`config.mk`:
```
export PLATFORM = asap7
export DESIGN_NAME = regfile_write_arbiter
export DESIGN_NICKNAME = d
export VERILOG_FILES = /design/src/rtl/regfile_write_arbiter.sv
export SDC_FILE = /design/constraint.sdc
export NUM_CORES = 1
export LEC_CHECK = 0
export BUFFER_PORTS_ARGS = -buffer_cell BUFx2_ASAP7_75t_R
export CORE_ASPECT_RATIO = 1.75
export CORE_UTILIZATION = 40
export CORNER = BC
export CTS_BUF_LIST = BUFx8_ASAP7_75t_R BUFx16f_ASAP7_75t_R
export DETAILED_ROUTE_END_ITERATION = 10
export GPL_ROUTABILITY_DRIVEN = 0
export HOLD_SLACK_MARGIN = 12.0
export PLACE_DENSITY = 0.74
export SETUP_SLACK_MARGIN = 30.0
export SYNTH_ARGS = -nofsm -noshare
export SYNTH_HDL_FRONTEND = slang
export SYNTH_SLANG_ARGS = --single-unit
```
`constraint.sdc`:
```
# times in ps, capacitances in fF
create_clock -name clk -period 700 [get_ports clk]
set_clock_uncertainty 15 [all_clocks]
set_input_delay 140 -clock clk [delete_from_list [all_inputs] [get_ports clk]]
set_output_delay 140 -clock clk [all_outputs]
set_load 3 [all_outputs]
```
`src/rtl/regfile_write_arbiter.sv`:
```
// regfile_write_arbiter
//
// Shares the single register-file write port between NUM_REQ writeback
// producers (0 = ALU, 1 = mul/div, 2 = load unit) with round-robin priority.
// At most one write is granted per cycle. The granted write is registered and
// presented to the register file one cycle later. Writes to x0 are accepted
// immediately and discarded, so they never use the port.
//
// Ports:
//   clk          rising-edge clock
//   reset        synchronous, active-high reset
//   port_enable  register-file port available this cycle (0 = accept nothing)
//   flush        kill the write being loaded into the output register
//   req_valid    per-requester write request
//   req_addr     packed destination indexes, requester i at [i*RAW +: RAW]
//   req_data     packed write data, requester i at [i*WS +: WS]
//   req_ready    combinational accept per requester
//   wr_en        registered write strobe
//   wr_addr      registered write index
//   wr_data      registered write data
//   last_grant   index of the most recent real grant (debug / perf counters)
//
// Handshake: a transfer on requester i happens in any cycle where
// req_valid[i] & req_ready[i] is 1 at the rising edge. req_ready is built only
// from req_valid, req_addr, port_enable, last_grant and reset, never from
// req_data, so a producer may compute its data from req_ready without forming
// a loop. Producers hold valid/addr/data stable until accepted.
//
// NUM_REQ must be at least 2 so that last_grant has a nonzero width.

module regfile_write_arbiter #(
   parameter int NUM_REQ        = 3,
   parameter int WORD_SIZE      = 32,
   parameter int REG_ADDR_WIDTH = 5
) (
   input  logic                              clk,
   input  logic                              reset,
   input  logic                              port_enable,
   input  logic                              flush,
   input  logic [NUM_REQ-1:0]                req_valid,
   input  logic [NUM_REQ*REG_ADDR_WIDTH-1:0] req_addr,
   input  logic [NUM_REQ*WORD_SIZE-1:0]      req_data,
   output logic [NUM_REQ-1:0]                req_ready,
   output logic                              wr_en,
   output logic [REG_ADDR_WIDTH-1:0]         wr_addr,
   output logic [WORD_SIZE-1:0]              wr_data,
   output logic [$clog2(NUM_REQ)-1:0]        last_grant
);

   localparam int LG_W = $clog2(NUM_REQ);

   logic                      wr_en_q,      wr_en_d;
   logic [REG_ADDR_WIDTH-1:0] wr_addr_q,    wr_addr_d;
   logic [WORD_SIZE-1:0]      wr_data_q,    wr_data_d;
   logic [LG_W-1:0]           last_grant_q, last_grant_d;

   logic [NUM_REQ-1:0]        real_req;
   logic [NUM_REQ-1:0]        null_req;
   logic                      accept_ok;
   logic                      grant_found;
   logic [LG_W-1:0]           grant_idx;
   logic [REG_ADDR_WIDTH-1:0] grant_addr;
   logic [WORD_SIZE-1:0]      grant_data;

   // A request pending while reset is high must not be accepted, so reset
   // blocks acceptance the same way a busy port does.
   assign accept_ok = port_enable & ~reset;

   always_comb begin
      real_req = '0;
      null_req = '0;
      for (int i = 0; i < NUM_REQ; i++) begin
         if (req_valid[i]) begin
            if (req_addr[i*REG_ADDR_WIDTH +: REG_ADDR_WIDTH] == '0) begin
               null_req[i] = 1'b1;
            end else begin
               real_req[i] = 1'b1;
            end
         end
      end
   end

   // Round-robin search starting one past the last winner. The modulo keeps
   // the scan correct for any NUM_REQ, including non powers of two.
   always_comb begin
      grant_found = 1'b0;
      grant_idx   = '0;
      for (int k = 1; k <= NUM_REQ; k++) begin
         for (int i = 0; i < NUM_REQ; i++) begin
            if (!grant_found && real_req[i] &&
                (i == ((int'(last_grant_q) + k) % NUM_REQ))) begin
               grant_found = 1'b1;
               grant_idx   = LG_W'(i);
            end
         end
      end
      if (!accept_ok) begin
         grant_found = 1'b0;
      end
   end

   always_comb begin
      req_ready  = '0;
      grant_addr = '0;
      grant_data = '0;
      for (int i = 0; i < NUM_REQ; i++) begin
         if (accept_ok && null_req[i]) begin
            req_ready[i] = 1'b1;
         end
         if (grant_found && (grant_idx == LG_W'(i))) begin
            req_ready[i] = 1'b1;
            grant_addr   = req_addr[i*REG_ADDR_WIDTH +: REG_ADDR_WIDTH];
            grant_data   = req_data[i*WORD_SIZE +: WORD_SIZE];
         end
      end
   end

   // A flushed grant is still consumed and still advances the rotation; only
   // the strobe is suppressed. Address/data keep the last real write.
   always_comb begin
      wr_en_d      = grant_found & ~flush;
      wr_addr_d    = wr_addr_q;
      wr_data_d    = wr_data_q;
      last_grant_d = last_grant_q;
      if (wr_en_d) begin
         wr_addr_d = grant_addr;
         wr_data_d = grant_data;
      end
      if (grant_found) begin
         last_grant_d = grant_idx;
      end
   end

   always_ff @(posedge clk) begin
      if (reset) begin
         wr_en_q      <= 1'b0;
         wr_addr_q    <= '0;
         wr_data_q    <= '0;
         last_grant_q <= LG_W'(NUM_REQ - 1);
      end else begin
         wr_en_q      <= wr_en_d;
         wr_addr_q    <= wr_addr_d;
         wr_data_q    <= wr_data_d;
         last_grant_q <= last_grant_d;
      end
   end

   assign wr_en      = wr_en_q;
   assign wr_addr    = wr_addr_q;
   assign wr_data    = wr_data_q;
   assign last_grant = last_grant_q;

endmodule

```
==> summary.md, run 1 <==
| Metric | Value |
|---|---|
| Reg clk slew, reported paths | 11 ps |
| FMAX | 2.25 GHz |
| Seq/Total Area, Yosys | 35.1% |
| Multi-input gate area | 17.2 µm² |
| Ant. Diodes | 0 |
| Area share of the largest cell type after synthesis | 35.1% |
| Die H | 14.1 µm |
| Vias in the first global route | 3278 |
| Setup Buffers After CTS | 0 |
| Dpl cells | 478 |
| Worst Setup End Kind | primary output |
| Cell row count | 44 |
| Die area | 125 µm² |
| # DRC | 0 |
| H-tree depth | 2 |
| 1st-iter DRT viols | 106 |
| Die X | 8.89 µm |
| DP HPWL | 741 µm |
| Avg Cell Area, Syn | 0.133 µm² |
| Seq cells post-synth | 40 |
| Worst-Skew Late Latency | 36 ps |
| Final non-filler cell total | 486 |
| Io pins | 161 |
| Wl on M2 | 264 µm |
| Overall Power | 0.205 mW |
| Synth cell types | 29 |
| Drt pass-1 iters | 4 |
| Share of post-route cells with drive strength above 1 | 62.3% |
| Final Hold Fails | 0 |
| Max layer used | M5 |
| # hold bufs at CTS | 0 |
| Worst hold-check path type | flop to flop |
| Grt total ovfl | 0 |
| Status | completed |
| I/O Buffers | 160 |
| Routed wire length | 963 µm |
| Period utilization | 63.5% |
| Final Max Slew Viols | 0 |
| Setup violators final | 0 |
| Sink Count | 40 |
| Worst Slack Setup Final | 255 ps |
| Root buf cell | BUFx8 |
| Req. time, crit path | 545 ps |
| Crit path max fanout | 6 |
| Cell Pwr Density | 4440 mW/mm² |
| Area growth from synthesis to layout | 39.0% |
| Initial Util | 40.8% |
| Net count, final | 515 |
| Synth Cell Area | 33.3 µm² |
| Setup TNS | 0 ps |
| Core ar. | 81.5 µm² |
| Cells resized by post-CTS repair | 0 |
| Period minus WS final | 445 ps |
| Ys Warns | 1 |
| Worst R2R Setup Slack | 399 ps |
| RSZ-0062 raised after global routing | false |
| Net Count, Synth | 369 |
| WL M4 | 109 µm |
| Tot GR Track Use | 9.46% |
| Worst vdd ir | 1.37 mV |
| Worst setup SP type | input port |
| Post-synth top area cell | DFFHQNx1 |
| Routed vias | 3224 |
| Inserted Clock Buffers | 5 |
| Via/cell ratio | 6.63 |
| First-pass GRT wire length | 1480 µm |
| Pin count of the biggest net entering global routing | 39 |
| Worst-Margin Slew | 179 ps |
| Synth area leaders | DFFHQNx1, AO221x1, AO32x2, OR2x2, INVx1 |
| Slew HR | 43.9% |
| Wire length on M3 | 464 µm |
| DP Worst Slack | 256 ps |
| Clock Path Buffers | 2 |
| Crit path DAT | 290 ps |
| ANT nets after route | 0 |
| Drt wl/cell | 1.98 µm |
| Number of max-cap violations | 0 |
| Static leakage | 29.2 nW |
| FILL cells | 486 |
| CTS tree | done |
| Mapped Cells | 251 |
| Kind of critical path | input port to primary output |
| Register Area | 11.7 µm² |
| Final core utilization | 56.8% |
==> layer usage <==
layer	track usage [%]	vias to the layer above
M1	-	1242
M2	15.3	1601
M3	20.0	269
M4	4.20	112
M5	6.69	0
M6	0	0
M7	0	-
==> power breakdown <==
| part | leakage [nW] | switching, mW | internal (mW) |
|---|---|---|---|
| registers | 6.56 | 0.00108 | 0.0901 |
| clock network | 0.946 | 0.0287 | 0.0394 |
| logic | 21.7 | 0.0203 | 0.0256 |
| total | 29.2 | 0.0501 | 0.155 |
==> registers in the layout (all words and copies together), names as in the netlist <==
register    cells
wr_addr         5
last_grant      2
wr_data        32
wr_en           1
==> placed cells by master (no fill, tap or decap) <==
cell | netlist | layout
INVx2 | 1 | 1
OR5x2 | 1 | 1
AO32x2 | 29 | 29
OA211x2 | 2 | 2
AND4x1 | 2 | 2
AO211x2 | 1 | 1
BUFx2 | 10 | 160
AO21x1 | 5 | 5
AND2x4 | 1 | 1
OR2x2 | 32 | 32
INVx1 | 42 | 44
AOI22x1 | 1 | 1
AO221x1 | 37 | 37
OR5x1 | 2 | 2
OAI22x1 | 1 | 1
OR2x4 | 1 | 1
AO32x1 | 8 | 8
AO22x1 | 1 | 1
NOR2x2 | 1 | 1
DFFHQNx1 | 40 | 40
INVx3 | 1 | 1
AND3x1 | 3 | 3
OA21x2 | 6 | 6
BUFx8 | 0 | 6
AOI211x1 | 1 | 1
AND2x2 | 6 | 6
NAND2x1 | 5 | 5
==> kinds of logic after synthesis <==
| family | after synthesis | synth area share, % |
|---|---|---|
| AO/OA/AOI/OAI | 92 | 36.8 |
| buffers and inverters | 65 | 13.1 |
| AND/OR/NAND/NOR | 54 | 15.0 |
| flip-flops | 40 | 35.1 |
==> metrics by stage <==
| step | hold WS, ps | cell area [µm²] |
|---|---|---|
| floorplan | 36.8 | 33.3 |
| global placement | 28.0 | 45.1 |
| detailed placement | 28.7 | 45.1 |
| CTS | 29.2 | 46.2 |
| global route | 31.6 | 46.2 |
| finish | 28.7 | 46.2 |
==> Yosys cell counts, drive strengths merged <==
| library cell | n |
|---|---|
| BUF | 21 |
| AND3 | 3 |
| OAI22 | 1 |
| AOI22 | 1 |
| AO21 | 5 |
| OA211 | 2 |
| OR5 | 3 |
| AND2 | 7 |
| AO211 | 1 |
| AO22 | 1 |
| AO221 | 37 |
| AND4 | 2 |
| AO32 | 37 |
| OR2 | 33 |
| AOI211 | 1 |
| NAND2 | 5 |
| INV | 44 |
| DFFHQN | 40 |
| OA21 | 6 |
| NOR2 | 1 |
==> area by class of cell <==
class	count	area share (%)
clock buffer	6	2.27
clock inverter	2	0.189
inverter	44	4.26
multi-input combinational	146	37.3
sequential	40	25.2
tap	88	5.55
timing repair buffer	160	25.2
==> critical path, stage by stage <==
cell and delay (ps):
BUFx2 12, OR5x2 46, AO32x1 30, AO21x1 18
NAND2x1 8, AND3x1 19, BUFx2 16
==> final timing paths <==
| path | to | from | cells past startpoint |
|---|---|---|---|
| worst min register to register | wr_data[4] | wr_data[4] | 2 |
| worst max-delay path | req_ready[2] | req_addr[3] | 7 |
| worst min-delay path | wr_data[4] | wr_data[4] | 2 |
| worst max register to register | wr_data[12] | last_grant[0] | 5 |
(Power assumes the default switching activity.)
==> run 2, diff against run 1 <==
--- a/config.mk
+++ b/config.mk
@@ -5,6 +5,7 @@
 export SDC_FILE = /design/constraint.sdc
 export NUM_CORES = 1
 export LEC_CHECK = 0
+export ABC_AREA = 1
 export BUFFER_PORTS_ARGS = -buffer_cell BUFx2_ASAP7_75t_R
 export CORE_ASPECT_RATIO = 1.75
 export CORE_UTILIZATION = 40
@@ -13,7 +14,7 @@
 export DETAILED_ROUTE_END_ITERATION = 10
 export GPL_ROUTABILITY_DRIVEN = 0
 export HOLD_SLACK_MARGIN = 12.0
-export PLACE_DENSITY = 0.74
+export PLACE_DENSITY = 0.68
 export SETUP_SLACK_MARGIN = 30.0
 export SYNTH_ARGS = -nofsm -noshare
 export SYNTH_HDL_FRONTEND = slang
==> constraint.sdc (replaced) <==
# times in ps, capacitances in fF
create_clock -name clk -period 410 [get_ports clk]
set_clock_uncertainty 15 [all_clocks]
set_input_delay 82 -clock clk [delete_from_list [all_inputs] [get_ports clk]]
set_output_delay 82 -clock clk [all_outputs]
set_load 3 [all_outputs]
==> summary.md, run 2 <==
| Metric | Value |
|---|---|
| Worst Slack Setup Final | 46.9 ps (-209 ps) |
| Final core utilization | 51.6% (-5.1 points) |
| Net Sw Power | 0.133 mW (+170%) |
| Drt pass-1 iters | 4 (unchanged) |
| Cells resized by post-CTS repair | 0 (unchanged) |
| Seq cells post-synth | 40 (unchanged) |
| # DRC | 0 (unchanged) |
| Die area | 179 µm² (+43%) |
| Ys Warns | 1 (unchanged) |
| Clock Path Buffers | 2 (unchanged) |
| Most frequent cells in the layout | INVx1, BUFx2, AOI21x1 |
| Placed inst area | 64.0 µm² (+42%) |
| RR Endpoint | wr_data[30] |
| Setup TNS | 0 ps (unchanged) |
| Status | completed |
| Design area | 65.0 µm² (+41%) |
| Routed vias | 4253 (+32%) |
| Worst vdd ir | 2.36 mV (+72%) |
| Clock power share | 26.8% (-6.4 points) |
| Die H | 16.9 µm (+20%) |
| Final Max Slew Viols | 0 (unchanged) |
| Setup violators final | 0 (unchanged) |
| Routed wire length | 1230 µm (+28%) |
| Crit path max fanout | 5 (-1) |
| Combinational power share | 34.1% (+12 points) |
| Ant. Diodes | 0 (unchanged) |
| Overall Power | 0.395 mW (+93%) |
| H-tree depth | 2 (unchanged) |
| Reg2reg path depth | 13 (+8) |
| First-pass GRT wire length | 2010 µm (+36%) |
| Hold Slack | 30.9 ps (+2.23 ps) |
| Tot GR Track Use | 8.77% (-0.69 points) |
| Worst Setup End Kind | primary output |
| Most frequent cell after synthesis | INVx1 |
| Synth async-reset ratio | 0% (unchanged) |
| Crit path largest cell delay | 34 ps (-12 ps) |
| I/O Buffers | 160 (unchanged) |
| Worst-Skew Late Latency | 36 ps (about the same) |
| Worst R2R Setup Slack | 78 ps (-321 ps) |
| ANT nets after route | 0 (unchanged) |
| Core ar. | 126 µm² (+55%) |
| Post-synth top area cell | DFFHQNx1 |
| Kind of critical path | input port to primary output |
| Critical Path End | req_ready[0] |
| Most common cell after layout, fill and taps aside | INVx1 |
| Worst setup SP type | input port |
| Buf/Inv on CP | 3 (+1) |
| Setup Buffers After CTS | 0 (unchanged) |
| Pin count of the biggest net entering global routing | 38 (-2.6%) |
| Reg-to-reg startpoint | last_grant[0] |
| CTS tree | done |
| Via/cell ratio | 5.62 (-15%) |
| Critical path's slowest cell | AOI21x1 |
| Sink Count | 40 (unchanged) |
| Final Hold Fails | 0 (unchanged) |
| Static leakage | 35.8 nW (+23%) |
| Cell family contributing the most delay on the critical path | simple AND/OR/NAND/NOR gates |
| FMAX | 2.75 GHz |
| Internal power | 0.262 mW (+69%) |
| Synth cell types | 25 (-14%) |
| Worst hold-check path type | flop to flop |
| Grt total ovfl | 0 (unchanged) |
| Inserted Clock Buffers | 5 (unchanged) |
| Cell row count | 55 (+25%) |
| 1st-iter DRT viols | 27 (-75%) |
| Net Count, Synth | 613 (+66%) |
| Drt wl/cell | 1.62 µm (-18%) |
| Critical Path Stages | 11 (+4) |
| CP startpoint | req_addr[14] |
| Share of post-route cells with drive strength above 1 | 29.8% (-32 points) |
| Io pins | 161 (unchanged) |
| Synth area leaders | DFFHQNx1, AOI21x1, OAI21x1, INVx1, NAND2x1 |
| RSZ-0062 raised after global routing | false |
| Req. time, crit path | 313 ps (-232 ps) |
| # hold bufs at CTS | 0 (unchanged) |
| Sw Share | 33.8% (+9.4 points) |
| Seq/Total Area, Yosys | 22.9% (-12 points) |
| Wire length on M3 | 649 µm (+40%) |
| Area share of the largest cell type after synthesis | 22.9% (-12 points) |
| Mapped Cells | 495 (+97%) |
| Sequential share of power | 39.2% (-5.2 points) |
| Primary FF master, synth | DFFHQNx1 |
| Number of max-cap violations | 0 (unchanged) |
| Net count, final | 765 (+49%) |
| Crit path DAT | 266 ps (-24 ps) |
| Synth Cell Area | 51.0 µm² (+53%) |
| Dpl cells | 750 (+57%) |
| Area growth from synthesis to layout | 27.4% |
| Cell Pwr Density | 6080 mW/mm² (+37%) |
| Top post-synthesis cells by count | INVx1, AOI21x1, OAI21x1 |
| Initial Util | 40.5% (-0.31 points) |
| Period minus WS final | 363 ps |
| Die X | 10.5 µm (+18%) |
| Final non-filler cell total | 757 (+56%) |
| Wl on M2 | 374 µm (+42%) |
| WL M4 | 95 µm (-13%) |
| DP Worst Slack | 46.1 ps (-210 ps) |
| Worst-Margin Slew | 167 ps (-12.6 ps) |
| Period utilization | 88.6% |
| Reg clk slew, reported paths | 11 ps (about the same) |
| Vias in the first global route | 4588 (+40%) |
| Root buf cell | BUFx8 |
| Max reg flops | 32 (unchanged) |
| Slew HR | 47.9% (+3.9 points) |
| CP cell instances | BUFx2 -> NOR3x1 -> AOI21x1 -> NAND2x1 -> NAND3x2 -> NOR3x1 -> AOI21x1 -> NAND3x2 -> INVx1 -> AO21x1 -> BUFx2 |
| Avg Cell Area, Syn | 0.103 µm² (-22%) |
| DP HPWL | 990 µm (+34%) |
[run 2: kinds of logic after synthesis]
kind of cell           count (synthesis)  share of synthesized area (%)
AND/OR/NAND/NOR                      106                           20.5
AO/OA/AOI/OAI                        159                           36.4
buffers and inverters                190                           20.3
flip-flops                            40                           22.9
[run 2: cell type report]
| class | instances | area (µm²) |
|---|---|---|
| Sequential cell | 40 | 11.7 |
| Timing Repair Buffer | 170 | 12.8 |
| Clock inverter | 2 | 0.102 |
| Multi-Input combinational cell | 265 | 29.1 |
| Inverter | 165 | 7.32 |
| Tap cell | 110 | 3.21 |
| Clock buffer | 5 | 0.875 |
| Fill cell | 764 | 60.9 |
[run 2: routing by layer]
layer	GRT usage, %	up-vias	share of wire (%)
M1	-	1773	-
M2	15.4	2123	30
M3	19.9	251	53
M4	2.48	106	7.7
M5	4.67	0	8.9
M6	0	0	0
M7	0	-	0
[run 2: worst register-to-register path: stages (launching register included)]
cell,delay (ps)
DFFHQNx1,53
INVx4,12
NAND2x2,9
AND2x4,19
INVx3,7
NAND2x2,8
NAND3x2,17
NOR3x1,13
AOI21x1,34
NAND2x2,44
BUFx6f,45
AOI21x1,19
OAI21x1,13
AOI21x1,10
[run 2: worst min path at each step]
stage | startpoint | to | depth (start not counted)
CTS | wr_addr[3] | wr_addr[3] | 2
finish | wr_addr[3] | wr_addr[3] | 2
global route | wr_addr[3] | wr_addr[3] | 2
floorplan | wr_addr[3] | wr_addr[3] | 2
detailed placement | wr_addr[3] | wr_addr[3] | 2
global placement | wr_addr[3] | wr_addr[3] | 2
[run 2: power by group through the flow]
stage / clock (mW) / combinational (mW) / sequential (mW)
after floorplan: 0 / 0.0967 / 0.159
after CTS: 0.108 / 0.135 / 0.155
after global placement: 0 / 0.133 / 0.159
after detailed placement: 0 / 0.135 / 0.159
after global routing: 0.112 / 0.141 / 0.155
final: 0.106 / 0.135 / 0.155
